File: src/rtl/psum_adder_arbiter.sv
// Round-robin scheduler sharing one external W-bit adder among NREQ requesters,
// with a single-entry tagged result register. Optional saturation: ADDER_ARB_SAT_EN.
module psum_adder_arbiter #(
    parameter int NREQ = 4,
    parameter int W    = 24,
    parameter int IDW  = 2
) (
    input  logic              clk,
    input  logic              rst,
    input  logic [NREQ-1:0]   req_valid,
    output logic [NREQ-1:0]   req_ready,
    input  logic [NREQ*W-1:0] req_a,
    input  logic [NREQ*W-1:0] req_b,
    output logic [W-1:0]      add_a,
    output logic [W-1:0]      add_b,
    input  logic [W-1:0]      add_s,
    input  logic              add_cout,
    output logic              res_valid,
    input  logic              res_ready,
    output logic [W-1:0]      res_sum,
    output logic              res_cout,
    output logic [IDW-1:0]    res_id,
    output logic [15:0]       ops_cnt
);

    logic [IDW-1:0] r_ptr;
    logic           r_res_valid;
    logic [W-1:0]   r_res_sum;
    logic           r_res_cout;
    logic [IDW-1:0] r_res_id;
    logic [15:0]    r_ops_cnt;

    logic [IDW-1:0] w_cand_idx [NREQ];
    logic [NREQ-1:0] w_cand_vld;
    logic           w_any;
    logic [IDW-1:0] w_grant_idx;
    logic           w_slot_free;
    logic           w_fire;
    logic           w_pop;
    logic [IDW-1:0] w_sel;
    logic [31:0]    w_inc;
    logic [IDW-1:0] w_ptr_next;
    logic [W-1:0]   w_sum_next;

    // Candidate gi is the requester at distance gi above the pointer, modulo NREQ.
    genvar gi;
    generate
        for (gi = 0; gi < NREQ; gi++) begin : g_cand
            logic [31:0] w_raw;
            assign w_raw          = 32'(r_ptr) + 32'(gi);
            assign w_cand_idx[gi] = (w_raw >= 32'(NREQ)) ? IDW'(w_raw - 32'(NREQ)) : IDW'(w_raw);
            assign w_cand_vld[gi] = req_valid[w_cand_idx[gi]];
        end
    endgenerate

    always_comb begin
        w_any       = 1'b0;
        w_grant_idx = r_ptr;
        for (int k = NREQ - 1; k >= 0; k--) begin
            if (w_cand_vld[k]) begin
                w_any       = 1'b1;
                w_grant_idx = w_cand_idx[k];
            end
        end
    end

    assign w_slot_free = !r_res_valid || res_ready;
    assign w_fire      = w_any && w_slot_free && !rst;
    assign w_pop       = r_res_valid && res_ready;

    generate
        for (gi = 0; gi < NREQ; gi++) begin : g_ready
            assign req_ready[gi] = w_fire && (w_grant_idx == IDW'(gi));
        end
    endgenerate

    // With no grant the adder still sees a defined operand pair (the pointer's).
    assign w_sel = w_fire ? w_grant_idx : r_ptr;
    assign add_a = req_a[w_sel*W +: W];
    assign add_b = req_b[w_sel*W +: W];

    assign w_inc      = 32'(w_grant_idx) + 32'd1;
    assign w_ptr_next = (w_inc >= 32'(NREQ)) ? '0 : IDW'(w_inc);

`ifdef ADDER_ARB_SAT_EN
    assign w_sum_next = add_cout ? {W{1'b1}} : add_s;
`else
    assign w_sum_next = add_s;
`endif

    always_ff @(posedge clk) begin
        if (rst) begin
            r_ptr       <= '0;
            r_res_valid <= 1'b0;
            r_res_sum   <= '0;
            r_res_cout  <= 1'b0;
            r_res_id    <= '0;
            r_ops_cnt   <= '0;
        end else begin
            if (w_fire) begin
                r_res_valid <= 1'b1;
                r_res_sum   <= w_sum_next;
                r_res_cout  <= add_cout;
                r_res_id    <= w_grant_idx;
                r_ptr       <= w_ptr_next;
            end else if (w_pop) begin
                r_res_valid <= 1'b0;
            end
            if (w_pop) begin
                r_ops_cnt <= r_ops_cnt + 16'd1;
            end
        end
    end

    assign res_valid = r_res_valid;
    assign res_sum   = r_res_sum;
    assign res_cout  = r_res_cout;
    assign res_id    = r_res_id;
    assign ops_cnt   = r_ops_cnt;

endmodule

File: config.mk
export PLATFORM = asap7
export DESIGN_NAME = psum_adder_arbiter
export DESIGN_NICKNAME = d
export VERILOG_FILES = /design/src/rtl/psum_adder_arbiter.sv
export SDC_FILE = /design/constraint.sdc
export NUM_CORES = 1
export LEC_CHECK = 0
export ABC_AREA = 1
export BUFFER_PORTS_ARGS = -buffer_cell BUFx2_ASAP7_75t_R
export CORE_MARGIN = 0.75
export CORE_UTILIZATION = 48
export CORNER = TC
export DETAILED_ROUTE_END_ITERATION = 10
export PLACE_DENSITY = 0.87
export SYNTH_ARGS = -nofsm -noshare
export SYNTH_HDL_FRONTEND = slang
export SYNTH_SLANG_ARGS = --single-unit
File: constraint.sdc
# times in ps, capacitances in fF
create_clock -name clk -period 675 [get_ports clk]
set_clock_uncertainty 15 [all_clocks]
set_input_delay 135 -clock clk [delete_from_list [all_inputs] [get_ports clk]]
set_output_delay 135 -clock clk [all_outputs]
set_load 2 [all_outputs]
File: asap7_excerpts/config.mk
# From asap7/config.mk (excerpt)
# A value set with ?= is a default, which the design's own settings replace.
export DONT_USE_CELLS          = *x1p*_ASAP7* *xp*_ASAP7*
export DONT_USE_CELLS          += SDF* ICG*
export MIN_ROUTING_LAYER       ?= M2
export MIN_CLK_ROUTING_LAYER   ?= M4
export MAX_ROUTING_LAYER       ?= M7
File: asap7_excerpts/tech.lef
# From asap7/lef/asap7_tech_1x_201209.lef (excerpt)
LAYER M1
  TYPE ROUTING ;
  DIRECTION VERTICAL ;
  PITCH 0.036 ;
  WIDTH 0.018 ;
END M1
LAYER M2
  TYPE ROUTING ;
  DIRECTION HORIZONTAL ;
  WIDTH 0.018 ;
  PITCH 0.045 0.036 ;
END M2
LAYER M3
  TYPE ROUTING ;
  DIRECTION VERTICAL ;
  PITCH 0.036 ;
  WIDTH 0.018 ;
END M3
LAYER M4
  TYPE ROUTING ;
  DIRECTION HORIZONTAL ;
  PITCH 0.048 ;
  WIDTH 0.024 ;
END M4
LAYER M5
  TYPE ROUTING ;
  DIRECTION VERTICAL ;
  PITCH 0.048 ;
  WIDTH 0.024 ;
END M5
LAYER M6
  TYPE ROUTING ;
  DIRECTION HORIZONTAL ;
  PITCH 0.064 ;
  WIDTH 0.032 ;
END M6
LAYER M7
  TYPE ROUTING ;
  DIRECTION VERTICAL ;
  PITCH 0.064 ;
  WIDTH 0.032 ;
  TYPE ROUTING ;
  DIRECTION VERTICAL ;
END M7
# From asap7/lef/asap7sc7p5t_28_R_1x_220121a.lef (excerpt)
SITE asap7sc7p5t
  CLASS CORE ;
  SIZE 0.054 BY 0.270 ;
END asap7sc7p5t
File: asap7_excerpts/setRC.tcl
# From asap7/setRC.tcl (excerpt)
# Resistance in kohm and capacitance in fF, per um of wire. Final timing uses extracted values instead.
set_layer_rc -layer M2 -resistance 4.62311E-02 -capacitance 1.84542E-01
set_layer_rc -layer M3 -resistance 3.63251E-02 -capacitance 1.53955E-01
set_layer_rc -layer M4 -resistance 2.03083E-02 -capacitance 1.89434E-01
set_layer_rc -layer M5 -resistance 1.93005E-02 -capacitance 1.71593E-01
set_layer_rc -layer M6 -resistance 1.18619E-02 -capacitance 1.76146E-01
set_layer_rc -layer M7 -resistance 1.25311E-02 -capacitance 1.47030E-01
set_wire_rc -signal -resistance 3.23151E-02 -capacitance 1.73323E-01
set_wire_rc -clock -resistance 5.13971E-02 -capacitance 1.44549E-01
File: asap7_excerpts/cells.lib
/* An excerpt, not the whole library; the values are those that the flow read. It holds, for a
   selection of cell families, the type with the most instances after synthesis of run 1. It also
   covers part of the worst setup path after layout of run 1. Some of that path's arcs have their
   delay table, in full. Where several tables fit an arc's edges, the slowest sets its delay; tables
   that set no delay on this path are left out. Further tables are examples, with their first few
   index points only. All files have the units and conditions of the first. Other cells, attributes
   and tables are omitted. */
/* asap7/lib/NLDM/asap7sc7p5t_AO_RVT_TT_nldm_211120.lib.gz */
library (asap7sc7p5t_AO_RVT_TT_nldm_211120) {
  delay_model : table_lookup;
  capacitive_load_unit (1,ff);
  leakage_power_unit : "1pW";
  time_unit : "1ps";
  voltage_unit : "1V";
  input_threshold_pct_fall : 50;
  input_threshold_pct_rise : 50;
  nom_temperature : 25;
  nom_voltage : 0.7;
  output_threshold_pct_fall : 50;
  output_threshold_pct_rise : 50;
  slew_lower_threshold_pct_fall : 10;
  slew_lower_threshold_pct_rise : 10;
  slew_upper_threshold_pct_fall : 90;
  slew_upper_threshold_pct_rise : 90;
  operating_conditions (PVT_0P7V_25C) {
    process : 1;
    temperature : 25;
    voltage : 0.7;
  }
  lu_table_template (delay_template_7x7_x1) {
    variable_1 : input_net_transition;
    variable_2 : total_output_net_capacitance;
  }
  cell (AOI21x1_ASAP7_75t_R) {
    area : 0.11664;
    leakage_power () {
      value : 126.959;
    }
    pin (Y) {
      direction : output;
      function : "(!A1 * !B) + (!A2 * !B)";
      timing () {
        related_pin : "A2";
        timing_sense : negative_unate;
        timing_type : combinational;
        cell_rise (delay_template_7x7_x1) {
          index_1 ("5, 10, 20, 40, 80, 160, 320");
          index_2 ("0.36, 0.72, 1.44, 2.88, 5.76, 11.52, 23.04");
          values ( \
            "8.81627, 10.2534, 13.0825, 18.6841, 29.846, 52.1161, 96.6249", \
            "10.205, 11.6247, 14.4887, 20.0967, 31.2791, 53.5571, 98.0454", \
            "12.4691, 14.1163, 17.1697, 22.8172, 33.9947, 56.2696, 100.784", \
            "15.6743, 17.6764, 21.3561, 27.8388, 39.3208, 61.6117, 106.311", \
            "20.0445, 22.7222, 27.3163, 35.4464, 48.9634, 72.4076, 117.14", \
            "26.1347, 29.6034, 35.6474, 46.218, 63.007, 91.2883, 138.723", \
            "35.3782, 39.8761, 47.9934, 61.3944, 83.2175, 118.549, 175.997" \
          );
        }
      }
    }
    pin (A1) {
      direction : input;
      capacitance : 1.11252;
      rise_capacitance : 1.09883;
      fall_capacitance : 1.11252;
    }
    pin (A2) {
      direction : input;
      capacitance : 0.963289;
      rise_capacitance : 0.963289;
      fall_capacitance : 0.962465;
    }
    pin (B) {
      direction : input;
      capacitance : 1.13437;
      rise_capacitance : 1.13437;
      fall_capacitance : 1.1324;
    }
  }
}
/* asap7/lib/NLDM/asap7sc7p5t_INVBUF_RVT_TT_nldm_220122.lib.gz */
library (asap7sc7p5t_INVBUF_RVT_TT_nldm_211120) {
  lu_table_template (delay_template_7x7_x1) {
    variable_1 : input_net_transition;
    variable_2 : total_output_net_capacitance;
  }
  cell (BUFx2_ASAP7_75t_R) {
    area : 0.0729;
    pin (Y) {
      direction : output;
      function : "A";
      timing () {
        related_pin : "A";
        timing_sense : positive_unate;
        timing_type : combinational;
        cell_rise (delay_template_7x7_x1) {
          index_1 ("5, 10, 20, 40, 80, 160, 320");
          index_2 ("1.44, 2.88, 5.76, 11.52, 23.04, 46.08, 92.16");
          values ( \
            "17.1391, 20.4947, 26.5415, 38.1179, 60.9729, 106.576, 197.685", \
            "18.9382, 22.2233, 28.3809, 39.8884, 62.7182, 108.327, 199.436", \
            "22.2077, 25.515, 31.5351, 43.0399, 65.9169, 111.526, 202.637", \
            "27.6291, 31.04, 37.1229, 48.6769, 71.4952, 117.088, 208.215", \
            "34.9755, 38.488, 44.615, 56.2311, 79.1033, 124.755, 215.846", \
            "44.65, 48.4698, 54.6971, 66.3408, 89.2373, 135.164, 226.117", \
            "56.8816, 61.3067, 67.9985, 79.7046, 102.412, 148.057, 239.265" \
          );
        }
      }
    }
    pin (A) {
      direction : input;
      capacitance : 0.534279;
      rise_capacitance : 0.534279;
      fall_capacitance : 0.53423;
    }
  }
  cell (INVx1_ASAP7_75t_R) {
    area : 0.04374;
    leakage_power () {
      value : 51.1588;
    }
    pin (Y) {
      direction : output;
      function : "!A";
    }
    pin (A) {
      direction : input;
      capacitance : 0.619928;
      rise_capacitance : 0.619928;
      fall_capacitance : 0.619647;
    }
  }
}
/* asap7/lib/NLDM/asap7sc7p5t_OA_RVT_TT_nldm_211120.lib.gz */
library (asap7sc7p5t_OA_RVT_TT_nldm_211120) {
  lu_table_template (delay_template_7x7_x1) {
    variable_1 : input_net_transition;
    variable_2 : total_output_net_capacitance;
  }
  cell (OAI21x1_ASAP7_75t_R) {
    area : 0.11664;
    pin (Y) {
      direction : output;
      function : "(!A1 * !A2) + (!B)";
      timing () {
        related_pin : "B";
        timing_sense : negative_unate;
        timing_type : combinational;
        when : "(!A1 * A2)";
        cell_fall (delay_template_7x7_x1) {
          index_1 ("5, 10, 20, 40, 80, 160, 320");
          index_2 ("0.72, 1.44, 2.88, 5.76, 11.52, 23.04, 46.08");
          values ( \
            "8.22744, 10.3949, 14.5718, 22.8155, 39.2879, 71.8663, 137.19", \
            "9.81541, 11.8825, 16.1018, 24.424, 40.7615, 73.4679, 138.733", \
            "12.418, 15.0063, 19.373, 27.5656, 44.0847, 76.5652, 142.019", \
            "15.9785, 19.4435, 25.0625, 34.3845, 50.7779, 83.1818, 148.368", \
            "20.6534, 25.3402, 32.9824, 45.1841, 64.108, 96.8758, 162.109", \
            "26.772, 32.9743, 43.1117, 59.5788, 85.2036, 123.983, 189.428", \
            "34.6669, 42.8067, 56.4126, 78.2367, 112.787, 164.733, 242.815" \
          );
        }
      }
    }
    pin (A1) {
      direction : input;
      capacitance : 1.1124;
      rise_capacitance : 1.1124;
      fall_capacitance : 1.09705;
    }
    pin (A2) {
      direction : input;
      capacitance : 0.952497;
      rise_capacitance : 0.952497;
      fall_capacitance : 0.952422;
    }
    pin (B) {
      direction : input;
      capacitance : 1.25069;
      rise_capacitance : 1.24855;
      fall_capacitance : 1.25069;
    }
  }
}
/* asap7/lib/NLDM/asap7sc7p5t_SIMPLE_RVT_TT_nldm_211120.lib.gz */
library (asap7sc7p5t_SIMPLE_RVT_TT_nldm_211120) {
  power_lut_template (power_template_7x7_x1) {
    variable_1 : input_transition_time;
    variable_2 : total_output_net_capacitance;
  }
  cell (NAND2x1_ASAP7_75t_R) {
    area : 0.08748;
    leakage_power () {
      value : 91.2355;
    }
    pin (Y) {
      direction : output;
      function : "(!A) + (!B)";
      internal_power () {
        related_pin : "B";
        rise_power (power_template_7x7_x1) {
          index_1 ("5, 10");
          index_2 ("0.72, 1.44");
          values ( \
            "0.193895, 0.201608", \
            "0.186267, 0.19231" \
          );
        }
      }
    }
    pin (A) {
      direction : input;
      capacitance : 0.990183;
      rise_capacitance : 0.990183;
      fall_capacitance : 0.953971;
    }
    pin (B) {
      direction : input;
      capacitance : 0.990331;
      rise_capacitance : 0.988843;
      fall_capacitance : 0.990331;
    }
  }
  cell (NOR2x1_ASAP7_75t_R) {
    area : 0.08748;
    leakage_power () {
      value : 82.0628;
    }
    pin (Y) {
      direction : output;
      function : "(!A * !B)";
    }
    pin (A) {
      direction : input;
      capacitance : 1.00136;
      rise_capacitance : 0.963743;
      fall_capacitance : 1.00136;
    }
    pin (B) {
      direction : input;
      capacitance : 1.01718;
      rise_capacitance : 1.01718;
      fall_capacitance : 1.01471;
    }
  }
}
=== Cells and area after synthesis of run 1, for the excerpt's cell types ===
{| class="wikitable"
|+ Instances and area
! cell type !! count !! total area (um^2)
|-
| INVx1 || 251 || 10.979
|-
| NAND2x1 || 164 || 14.347
|-
| AOI21x1 || 112 || 13.064
|-
| NOR2x1 || 70 || 6.124
|-
| OAI21x1 || 60 || 6.998
|-
| BUFx2 || 27 || 1.968
|-
| other types (16) || 150 || 24.290
|-
| total || 834 || 77.770
|}

=== Worst setup path after layout of run 1, arc by arc ===
With extracted wires. A load is pins plus wire; the timer also models wire resistance, so a delay can differ from the table's value at that load.

* Path type: reg-to-output
* Clock arrival at the launching flip-flop: 57.7 ps

{| class="wikitable"
|+ Arcs
! cell type !! arc !! edge in and out !! input wire delay (ps) !! input slew (ps) !! load capacitance (fF) !! cell delay (ps) !! arrival at the output (ps)
|-
| DFFHQNx2 || CLK->QN || rise->fall || 0.0 || 27.1 || 4.97 || 76.4 || 134.2
|-
| XOR2x2 || B->Y || fall->rise || 0.7 || 40.1 || 7.33 || 57.0 || 191.9
|-
| OAI21x1 || B->Y || rise->fall || 0.5 || 39.2 || 2.20 || 22.2 || 214.5
|-
| OAI21x1 || B->Y || fall->rise || 0.1 || 25.4 || 2.88 || 17.3 || 232.0
|-
| NOR2x1 || B->Y || rise->fall || 0.2 || 36.0 || 2.02 || 21.1 || 253.3
|-
| AOI21x1 || A2->Y || fall->rise || 0.1 || 23.2 || 3.08 || 24.3 || 277.7
|-
| INVx2 || A->Y || rise->fall || 0.2 || 34.8 || 6.03 || 23.0 || 300.9
|-
| NAND2x1 || B->Y || fall->rise || 0.3 || 28.0 || 2.01 || 21.6 || 322.9
|-
| OAI21x1 || B->Y || rise->fall || 0.1 || 28.9 || 4.89 || 27.8 || 350.7
|-
| BUFx6f || A->Y || fall->fall || 0.4 || 40.9 || 47.00 || 44.7 || 395.8
|-
| AOI21x1 || B->Y || fall->rise || 16.8 || 83.3 || 1.08 || 27.9 || 440.5
|-
| NAND2x1 || B->Y || rise->fall || 0.1 || 31.8 || 1.20 || 14.1 || 454.7
|-
| NAND2x1 || A->Y || fall->rise || 0.1 || 16.2 || 1.09 || 15.9 || 470.7
|-
| BUFx2 || A->Y || rise->rise || 0.2 || 18.5 || 2.39 || 23.8 || 494.7
|}

* Arrival: 494.9 ps
* Data required time: 525.0 ps
* Path slack: 30.1 ps

==> results of run 1 <==
==> Yosys cell counts, drive strengths merged <==
master / instances
AO21: 9
BUF: 46
INV: 254
NAND2: 164
AND2: 8
XOR2: 6
OR3: 2
DFFHQN: 46
OA21: 10
AND3: 17
OA211: 1
AOI21: 112
NOR2: 70
OAI21: 60
AND4: 2
AO32: 24
OA22: 1
NAND3: 2
==> routing by layer <==
metal | GRT usage | up-vias
M1 | - | 3089
M2 | 0.267 | 3535
M3 | 0.234 | 669
M4 | 0.0479 | 199
M5 | 0.0640 | 2
M6 | 0 | 0
M7 | 0 | -
==> report_power, final <==
part / switching [µW] / leakage, µW / total [µW] / internal, µW
logic: 455 / 0.0707 / 728 / 273
registers: 6.08 / 0.0104 / 110 / 104
clock network: 28.0 / 0.00113 / 49.4 / 21.4
==> worst max-delay path by stage <==
stage	start	end	slack, ps
after floorplan	req_valid[0]	add_a[10]	84
after CTS	r_ptr[0]$_SDFFE_PP0P_	add_a[6]	8
final	r_ptr[0]$_SDFFE_PP0P_	add_a[6]	30
after global placement	req_valid[0]	add_a[6]	57
after detailed placement	req_valid[0]	add_a[6]	51
after global routing	r_ptr[0]$_SDFFE_PP0P_	add_a[9]	12
==> final cells by class <==
type	count	area, µm²	area share
Inverter	254	11.2	0.109
Sequential cell	46	13.4	0.131
Tap cell	92	2.68	0.0261
Clock inverter	2	0.190	0.00185
Timing Repair Buffer	337	25.3	0.246
Clock buffer	6	0.714	0.00696
Multi-Input combinational cell	488	49.3	0.479
==> cell usage in the layout (no fill, tap or decap), types with 9 or more instances in the layout <==
cell | Yosys | final
INVx1 | 251 | 251
BUFx3 | 13 | 10
NOR2x1 | 70 | 70
AOI21x1 | 112 | 112
AO32x1 | 24 | 24
BUFx2 | 27 | 319
AO21x1 | 9 | 9
OAI21x1 | 60 | 60
AND3x1 | 17 | 17
OA21x2 | 10 | 10
NAND2x1 | 164 | 164
DFFHQNx1 | 46 | 45
==> state kept, by name, indices dropped and copies added (netlist names) <==
register / cells
res_sum: 24
ops_cnt: 16
r_ptr: 2
res_id: 2
res_cout: 1
res_valid: 1
==> cell families after synthesis <==
family / after synthesis / synth area share
DFF: 46 / 0.172
buffers and inverters: 300 / 0.194
and+or+nand+nor: 265 / 0.300
xor gates and xnor gates: 6 / 0.0124
AOI/OAI and AO/OA: 217 / 0.321
==> per-stage QoR <==
stage	hold WS, ps	util
CTS	47.4	0.650
finish	47.1	0.652
floorplan	45.9	-
detailed placement	46.9	0.644
global placement	47.4	0.644
global route	48.5	0.652
==> timing repair <==
item,4_1_cts,5_1_grt
gates resized for setup,0,1
setup endpoints to repair,0,45
setup buffers,0,3
==> results, run 1 <==
- The run finished with clean final reports.
- The buffer levels on the longest clock path is 2.
- Entering global routing, the biggest net connects 52 pins.
- The clock-pin slew of the registers on the worst-case setup and hold paths is 27 ps.
- Dividing the detail-routed wire length by the instance count gives 1.74 µm.
- The signed area change from the synthesized netlist to the final layout is 32.1%.
- Of the synthesized area, sequential elements account for 0.172.
- Grouping stages by cell kind, the critical path spends the most delay in compound AO/OA/AOI/OAI gates.
- Subtracting the final worst setup slack from the clock period gives ~640 ps.
- For this block, the routed nets add up to roughly 2100 µm of wire.
- The worst max-slew margin expressed relative to the limit is 0.567.
- The combined area of all synthesized cells is about 80 µm².
- The setup check on the worst reg-to-reg path leaves a slack of 286 ps.
- Traced cell by cell, the critical path runs through XOR2x2 -> OAI21x1 -> OAI21x1 -> NOR2x1 -> AOI21x1 -> INVx2 -> NAND2x1 -> OAI21x1 -> BUFx6f -> AOI21x1 -> NAND2x1 -> NAND2x1 -> BUFx2.
- The depth of the worst hold-timing path is 1.
- The vias per cell is 6.12.
- The end of the worst register-to-register path is r_ptr[1]$_SDFFE_PP0P_.
- The row count is 46.
- The number of fillers in the final layout is approximately 880.
- Along the worst path, the maximum fanout reaches 35.
- The origin of the worst min-delay path is ops_cnt[4]$_SDFFE_PP0P_.
- The number of global-route vias before repair came to approximately 7200.
- Of the cells placed in the final design, the portion with a size suffix greater than 1 is 0.331.
- After legalization and detailed placement, the total HPWL measured 1770 µm.
- The sum of routed wire segments on M2 is 655 µm.
- In this run, distinct cell masters in the synthesized netlist total 22.
- Once layout is done, the placed cells without fillers occupy about 100 µm².
- The peak supply drop is about 0.0031 V.
- Including well taps, the total number of placed cells is about 1200.
- Adding up every negative setup slack in the final design gives 0 ps.
- The reg-to-reg critical path startpoint is r_ptr[0]$_SDFFE_PP0P_.
- The static leakage is around 0.08 µW.
- The core area is 158 µm².
- After the flow finishes, the layout carries non-filler instances totaling about 1200.
- The worst register-to-register path has a depth of 11.
- At the pin with the least slew margin, the transition time is 138 ps.
- Static timing analysis puts the maximum clock frequency at 1550 MHz.
- The remaining antenna violation count is 0.
- The class of the tightest hold or removal check is reg -> reg.
- The M3 wirelength from detailed routing is between 900 and 1000 µm.
- For hold timing, the worst endpoint is ops_cnt[4]$_SDFFE_PP0P_.
- The cell chosen for the clock root is BUFx4.
- The wire length of the first global-routing pass is 3260 µm.
- The number of design-rule violations left by the first detailed-router iteration is 150.
- Input and output buffers added on the ports amount to 319.
- The initial utilization of the core area, before any placement, comes to 0.493.
- Setup repair after global routing left no endpoint under its margin.
- The buffer and inverter count on the worst path is 3.
- Setup violations remaining at the end of the flow were counted as 0.
- The worst setup path is captured at an output port.
- Each instance of the synthesized netlist takes up on average 0.0932 µm².
- The area share of the largest cell type after synthesis is 0.184.
- Summed over all instances, the cell type with the most area after synthesis is NAND2x1.
- Setup slack closes at 30.1 ps.
- Sorting the synthesized cells by area gives the leading types as NAND2x1 (18%), DFFHQNx1 (17%), AOI21x1 (17%).
- The final weighted congestion in routability-driven placement is 0.638.
- The clock sink total is 46.
- The routed design uses 371 µm of M4 wire.
- The repair_antennas step left the layout with diodes totalling 0.
- The data arrival time of the critical path is 495 ps.
- For this design the top-level I/O count stands at 320.
- The aggregate global routing overflow is 0.
- The number of failing hold endpoints at the final stage is 0.
- The first-pass detailed-route iteration total is 4.
- The count of max-cap constraint violations is 0.
- The total power divided by cell area is between 8000 and 9000 nW/µm².
- The die outline height is 14.2 µm.
- The highest cell delay on the worst timing path is 76 ps.
- The total count of max-transition violations in the final report came to 0.
- Counting every net in the synthesized netlist gives between 1000 and 1500.
- The total of flip-flops plus latches after synthesis is 46.
- The TritonCTS clock tree is done.
- Prior to clock tree synthesis, the placed netlist has a worst setup slack of 51.0 ps.
- The total of hold buffers inserted after clock tree synthesis is 0.
- The post-route fraction of the period consumed by the critical path is 0.955.
- The total number of vias is around 7500.
- The instance area after placement is 102 µm².
- Power comes to 887 µW.
- The worst setup path is launched from a flop.
- The count of synthesis-stage warnings from yosys is 1.
- The total number of H-tree levels is 2.
- The number of cells on the critical path is 13.
- From left edge to right edge, the die measures roughly 14 µm.
- The die area is 202 µm².
- In the global route stage, overall resource usage came out at 0.125.
- In the synthesized netlist, the number of instances is 834.
- For this run, the post-layout net count is 1356.
- The standard cell with the maximum stage delay on the critical path is DFFHQNx2.
- Clock latency on the worst-skew pair, taken at its later pin, is 58 ps.
- The number of buffers created by CTS is 5.
- By startpoint and endpoint, the worst setup path is classified as reg -> out.
- The data required time of the critical path is 525 ps.
- After detailed routing, the number of remaining DRC violations is 0.
Power figures use the tool's default switching activity.
==> run 2: changes to the inputs <==
==> constraint.sdc (replaced) <==
# times in ps, capacitances in fF
create_clock -name clk -period 675 [get_ports clk]
set_clock_uncertainty 15 [all_clocks]
set_input_delay 135 -clock clk [delete_from_list [all_inputs] [get_ports clk]]
set_output_delay 135 -clock clk [all_outputs]
set_load 5 [all_outputs]
==> run 2 against run 1 <==
  * First-iteration DRC count shrank 0.67%
  * Register-to-register slack is essentially flat
  * Core utilization shrank 0.074 points
  * Fmax shrank 0.56%
  * Sequential cell count is the same
  * Non-clock buffer count shrank 2
  * Final cell count shrank 0.16%
  * Wire length shrank 1.8%
  * Combinational power grew 15%
  * Critical path type unchanged
  * Largest cell class unchanged
==> results, run 2 (synthesized netlist as in run 1, its figures left out) <==
- The run finished with clean final reports.
- The path depth of the worst reg2reg path is 10 (-1).
- The register-to-register path setup slack is 285 ps (about the same).
- The total count of max-transition violations in the final report is 0 (unchanged).
- The count of endpoints failing setup in the final report came to 0 (unchanged).
- The worst setup path is launched from a flop.
- The total number of vias is 7479 (-0.20%).
- The first-pass detailed-route iteration total is 4 (unchanged).
- The remaining antenna violation count is 0 (unchanged).
- The number of port buffers is 319 (unchanged).
- The clock latency on the worst-skew pair is 57 ps (about the same).
- The wire length of the first global-routing pass is 3200 µm (-1.8%).
- The number of nets in the final layout is 1354 (-0.15%).
- The time the worst path needs with I/O delays and setup is 649 ps (+3.63 ps).
- The peak supply drop is 0.00344 V (+9.4%).
- The worst max-slew margin expressed relative to the limit is 0.509 (-0.0589).
- The number of antenna diodes is 0 (unchanged).
- The number of fillers in the final layout came to 879 (-0.57%).
- The clock sink total is 46 (unchanged).
- The flip-flop count of the largest register after layout is 24 (unchanged).
- The min-delay analysis places its worst path in the category reg -> reg.
- The vias per cell is 6.12 (about the same).
- The TritonCTS clock tree is done.
- The buffer and inverter count on the worst path is 3 (unchanged).
- The endpoint identified for the worst register-to-register timing path is r_ptr[1]$_SDFFE_PP0P_.
- The number of failing hold endpoints at the final stage came to 0 (unchanged).
- The highest cell delay on the worst timing path is 78 ps (about the same).
- The number of remaining DRC errors was 0 (unchanged).
- The effective utilization at floorplan is 0.493 (unchanged).
- The total number of H-tree levels is 2 (unchanged).
- Among cell families on the critical path, the largest total delay comes from compound AO/OA/AOI/OAI gates.
- The total of hold buffers inserted after clock tree synthesis is 0 (unchanged).
- The post-route fraction of the period consumed by the critical path came to 0.961 (+0.00538).
- The library cell used most frequently in the layout, excluding fill and tap cells, is BUFx2.
- Leaving out fill and tap cells, the most frequent cells in the layout are BUFx2 (319), INVx1 (251), NAND2x1 (164), AOI21x1 (112), NOR2x1 (70).
- The die area is 202 µm² (unchanged).
- The critical path goes through XOR2x2 -> OAI21x1 -> OAI21x1 -> NOR2x1 -> AOI21x1 -> INVx2 -> NAND2x1 -> OAI21x1 -> BUFx3 -> AOI21x1 -> NAND2x1 -> NAND2x1 -> BUFx2.
- The critical path in this run is classified as reg -> out.
- The number of cells on the critical path came to 13 (unchanged).
- The detailed-placement wirelength estimate is 1740 µm (-1.7%).
- The data arrival time of the critical path is 499 ps (+4 ps).
- The standard cell with the maximum stage delay on the critical path is DFFHQNx2.
- The row count is 46 (unchanged).
- The boundary pin count is 320 (unchanged).
- The die width is 14.2 µm (unchanged).
- The most critical setup path has its endpoint at add_b[2].
- The number of design-rule violations left by the first detailed-router iteration was 149 (-0.67%).
- The worst slack at placement is 42.4 ps (-8.61 ps).
- The multi-input logic area is 49.3 µm² (unchanged).
- The pin count of the biggest net entering global routing is 52 (unchanged).
- The worst-margin pin slew is 157 ps (+18.8 ps).
- The final weighted congestion in routability-driven placement is 0.622 (-2.5%).
- The buffer levels on the longest clock path is 2 (unchanged).
- The signed area change from the synthesized netlist to the final layout is 31.9%.
- The worst setup path is captured at an output port.
- The tree is rooted in a BUFx4.
- The final cell utilization of the core was 0.651 (-0.000740).
- The total instance count after detailed placement was 1211 (-0.25%).
- The aggregate global routing overflow is 0 (unchanged).
- The detailed-route wire length is 2090 µm (-1.8%).
- The data required time of the critical path was 525 ps (about the same).
- The core area is 158 µm² (unchanged).
- The average wire length per cell after detail routing came to 1.71 µm (-1.7%).
- The maximum fanout count along the critical path is 22 (-37%).
- The die outline height is 14.2 µm (unchanged).
- The number of global-route vias before repair is 6919 (-4.3%).
- The fraction of layout cells with a size suffix above 1 was 0.330 (-0.00118).
- The summed negative setup slack over all endpoints is 0 ps (unchanged).
- The timing-limited maximum frequency is 1540 MHz (-0.56%).
- The static leakage was 0.0820 µW (-0.16%).
- The total power divided by cell area was 9680 nW/µm² (+12%).
- The area taken by flip-flops and latches is 13.4 µm² (unchanged).
- Setup repair after global routing left no endpoint under its margin.
- The count of max-cap constraint violations is 0 (unchanged).
- The least setup slack across all paths after layout is 26.4 ps (-3.63 ps).
- The total routing usage reported by global routing came to 0.123 (-0.00169).
- The reg-to-reg critical path startpoint is r_ptr[0]$_SDFFE_PP0P_.
- The number of standard cells in the layout, taps in and fillers out is 1223 (-0.16%).
- Tracing the worst setup path back leads to its startpoint at r_ptr[0]$_SDFFE_PP0P_.
- The clock-pin slew of the registers on the worst-case setup and hold paths is 27 ps (about the same).
- The number of buffers created by CTS is 5 (unchanged).
-- run 2: cell count changes in the layout (fill, tap and decap cells not counted) --
cell and change:
BUFx6f -3, BUFx10 +2, BUFx3 -1
-- run 2: tightest hold or removal path: cells and delay by family (launching register included) --
family / cells / cell delay (ps)
flops: 1 / 51
compound gates: 1 / 19
buf+inv: 1 / 9
-- run 2: how the worst min path moves through the flow --
stage | start | to | slack (ps) | depth (start not counted)
floorplan | ops_cnt[4]$_SDFFE_PP0P_ | ops_cnt[4]$_SDFFE_PP0P_ | 46 | 1
global placement | res_sum[21]$_SDFFE_PP0P_ | res_sum[21]$_SDFFE_PP0P_ | 47 | 2
detailed placement | res_sum[21]$_SDFFE_PP0P_ | res_sum[21]$_SDFFE_PP0P_ | 48 | 2
CTS | res_sum[21]$_SDFFE_PP0P_ | res_sum[21]$_SDFFE_PP0P_ | 47 | 2
global route | ops_cnt[4]$_SDFFE_PP0P_ | ops_cnt[4]$_SDFFE_PP0P_ | 48 | 1
finish | res_sum[21]$_SDFFE_PP0P_ | res_sum[21]$_SDFFE_PP0P_ | 47 | 2
-- run 2: power by group --
group          total [µW]  internal, µW  switching, µW  leakage (µW)
clock                49.2          21.4           27.8       0.00113
sequential            110           104           6.05        0.0104
combinational         834           276            558        0.0705
total                 993           401            592        0.0820
-- run 2: per-layer routing --
layer	track usage	wire length, µm
M7	0	0
M6	0	0
M5	0.0494	160
M4	0.0520	372
M3	0.240	918
M2	0.261	635
-- run 2: per-stage QoR --
stage / total power [µW] / cell area, µm² / hold slack [ps]
after floorplan: 793 / 77.8 / 45.9
after global placement: 938 / 101 / 47.5
after detailed placement: 943 / 101 / 47.8
after CTS: 990 / 102 / 47.4
after global routing: 1030 / 103 / 48.3
final: 993 / 103 / 47.1
-- run 2: area by class of cell --
| class | instances | share of cell area |
|---|---|---|
| inverters | 254 | 0.109 |
| clock inverters | 2 | 0.00185 |
| repair buffers | 335 | 0.245 |
| flip-flops and latches | 46 | 0.131 |
| clock buffers | 6 | 0.00696 |
| well taps | 92 | 0.0261 |
| multi-input cells | 488 | 0.480 |
-- run 2: timing repair --
item                                    4_1_cts  5_1_grt
endpoints found under the setup margin        0       48
setup buffers                                 0        4
endpoints found under the hold margin         0        0
resized for setup                             0        1
==> run 3: changes to the inputs <==
--- a/config.mk
+++ b/config.mk
@@ -8,10 +8,10 @@
 export ABC_AREA = 1
 export BUFFER_PORTS_ARGS = -buffer_cell BUFx2_ASAP7_75t_R
 export CORE_MARGIN = 0.75
-export CORE_UTILIZATION = 48
+export CORE_UTILIZATION = 33
 export CORNER = TC
 export DETAILED_ROUTE_END_ITERATION = 10
-export PLACE_DENSITY = 0.87
+export PLACE_DENSITY = 0.66
 export SYNTH_ARGS = -nofsm -noshare
 export SYNTH_HDL_FRONTEND = slang
 export SYNTH_SLANG_ARGS = --single-unit
==> run 3 against run 2 <==
  * Core utilization fell by 20 points
  * Setup slack worse by 4.6 ps
  * Fmax decreased by 0.70%
  * Combinational power is 1% higher
  * Via count shrank 2.0%
  * Critical endpoint is now add_a[22]
  * Largest cell class unchanged
  * Largest power group unchanged
  * Highest routed layer unchanged
==> results, run 3 (synthesized netlist as in run 1, its figures left out) <==
- The pin count of the biggest net entering global routing came to 49 (-5.8%).
- The peak supply drop came to 0.00324 V (-5.8%).
- The kind of cell with the highest combined delay along the critical path is compound AO/OA/AOI/OAI gates.
- The aggregate global routing overflow is 0 (unchanged).
- The clock sink total is 46 (unchanged).
- The maximum fanout count along the critical path was 48 (+120%).
- On the critical path, the stage with the largest delay is an instance of DFFHQNx2.
- The die area is 284 µm² (+40%).
- The number of failing hold endpoints at the final stage is 0 (unchanged).
- The buffer and inverter count on the worst path is 3 (unchanged).
- The most frequent standard cell in the layout excluding fill and tap cells is BUFx2.
- The die outline height came to 16.9 µm (+18%).
- The number of remaining DRC errors is 0 (unchanged).
- The number of buffers created by CTS was 5 (unchanged).
- The cell seen most often among critical-path stages is AOI21x1.
- The worst max-slew margin expressed relative to the limit was 0.411 (-0.0974).
- The summed negative setup slack over all endpoints is 0 ps (unchanged).
- The total number of H-tree levels is 2 (unchanged).
- The clock latency on the worst-skew pair came to 57 ps (about the same).
- The timing-limited maximum frequency is 1530 MHz (-0.70%).
- The count of endpoints failing setup in the final report was 0 (unchanged).
- The data arrival time of the critical path is 503 ps (+5 ps).
- The total count of max-transition violations in the final report was 0 (unchanged).
- The highest cell delay on the worst timing path is 76 ps (about the same).
- The worst-margin pin slew is 188 ps (+31.2 ps).
- The class of the tightest hold or removal check is reg -> reg.
- The startpoint type of the worst setup path is a flop.
- The startpoint of the worst setup timing path is r_ptr[0]$_SDFFE_PP0P_.
- The count of max-cap constraint violations came to 0 (unchanged).
- In this run the critical register-to-register path is launched from r_ptr[0]$_SDFFE_PP0P_.
- The core area is 232 µm² (+47%).
- The first-pass detailed-route iteration total is 4 (unchanged).
- The wire length of the first global-routing pass came to 3330 µm (+4.1%).
- The detailed-route wire length came to 2150 µm (+2.9%).
- The row count is 56 (+22%).
- Leaving out fill and tap cells, the most frequent cells in the layout are BUFx2 (320), INVx1 (251), NAND2x1 (164), AOI21x1 (112), NOR2x1 (70).
- The total power divided by cell area is 9650 nW/µm² (-0.35%).
- The post-route fraction of the period consumed by the critical path was 0.968 (+0.00678).
- The number of nets in the final layout was 1361 (+0.52%).
- The origin of the worst min-delay path is ops_cnt[4]$_SDFFE_PP0P_.
- The data required time of the critical path is 525 ps (about the same).
- The cell chosen for the clock root is BUFx4.
- The number of port buffers is 319 (unchanged).
- The number of antenna diodes is 0 (unchanged).
- The average wire length per cell after detail routing is 1.72 µm (+0.65%).
- The type of destination of the critical path is an output port.
- The effective utilization at floorplan is 0.335 (-0.158).
- The hold slack came to 47.2 ps (+0.0838 ps).
- The time the worst path needs with I/O delays and setup was 653 ps (+4.58 ps).
- The number of global-route vias before repair is 7030 (+1.6%).
- The buffer levels on the longest clock path is 2 (unchanged).
- The final weighted congestion in routability-driven placement is 0.604 (-2.8%).
- The vias per cell was 5.86 (-4.1%).
- The static leakage was 0.0832 µW (+1.4%).
- The signed area change from the synthesized netlist to the final layout is 33.5%.
- The clock-pin slew of the registers on the worst-case setup and hold paths is 27 ps (about the same).
- Traced cell by cell, the critical path runs through XOR2x2 -> OAI21x1 -> OAI21x1 -> NOR2x1 -> AOI21x1 -> BUFx3 -> AOI21x1 -> BUFx6f -> AOI21x1 -> NAND2x1 -> NAND2x1 -> BUFx2.
- Setup repair after global routing left no endpoint under its margin.
- The total of hold buffers inserted after clock tree synthesis is 0 (unchanged).
- The number of design-rule violations left by the first detailed-router iteration is 66 (-56%).
- The total number of vias is 7329 (-2.0%).
- The critical path is of the reg -> out type.
- The flip-flop count of the largest register after layout is 24 (unchanged).
- The boundary pin count is 320 (unchanged).
- The number of fillers in the final layout is 1326 (+51%).
- The run finished with clean final reports.
- The remaining antenna violation count is 0 (unchanged).
- The TritonCTS clock tree is done.
- The fraction of layout cells with a size suffix above 1 was 0.334 (+0.00412).
- The total routing usage reported by global routing was 0.0895 (-0.0338).
- The detailed-placement wirelength estimate came to 1800 µm (+3.5%).
- The die width is 16.9 µm (+18%).
run 3: worst register-to-register path, stage by stage, from the launching register on:
cell and delay (ps):
DFFHQNx2 76, XOR2x2 58, OAI21x1 23, OAI21x1 18, NOR2x1 22, AOI21x1 24
BUFx3 32, NOR2x1 55, AO32x1 61
run 3: worst paths after layout:
kind	slack [ps]	cells after the start	end
worst max-delay path	22	12	add_a[22]
worst min-delay path	47	1	ops_cnt[4]$_SDFFE_PP0P_
worst max register to register	289	8	res_sum[3]$_SDFFE_PP0P_
worst min register to register	47	1	ops_cnt[4]$_SDFFE_PP0P_
run 3: area by class of cell:
class | count | area (µm²) | area share
clock inverters | 1 | 0.102 | 0.000983
repair buffers | 342 | 25.9 | 0.249
multi-input cells | 488 | 49.3 | 0.474
clock buffers | 7 | 0.787 | 0.00758
well taps | 112 | 3.27 | 0.0315
inverters | 254 | 11.2 | 0.107
flip-flops and latches | 46 | 13.4 | 0.129
run 3: power by group:
part / total [µW] / internal, µW / switching (µW)
Sequential: 110 / 104 / 6.00
Combinational: 842 / 281 / 561
Clock: 49.2 / 22.1 / 27.2
run 3: layer usage:
metal	global-route usage	up-vias	wire length (µm)
M4	0.0452	162	351
M5	0.0362	0	152
M7	0	-	0
M1	-	3099	-
M6	0	0	0
M3	0.164	535	922
M2	0.195	3533	721
run 3: metrics by stage:
step	total power (µW)	cell area, µm²	setup WS, ps	utilization	instances
3_3_place_gp	953	102	37.1	0.442	1237
6_report	1000	104	21.9	0.448	1250
2_1_floorplan	793	77.8	72.4	-	834
3_5_place_dp	956	102	34.2	0.442	1237
5_1_grt	1040	104	6.85	0.448	1250
4_1_cts	1000	103	3.16	0.446	1245
run 3: timing repair:
item,in CTS,in global routing
hold endpoints to repair,0,0
setup buffers,0,5
gates cloned,0,0
pin swaps,0,0
endpoints found under the setup margin,37,48
resized for setup,1,0
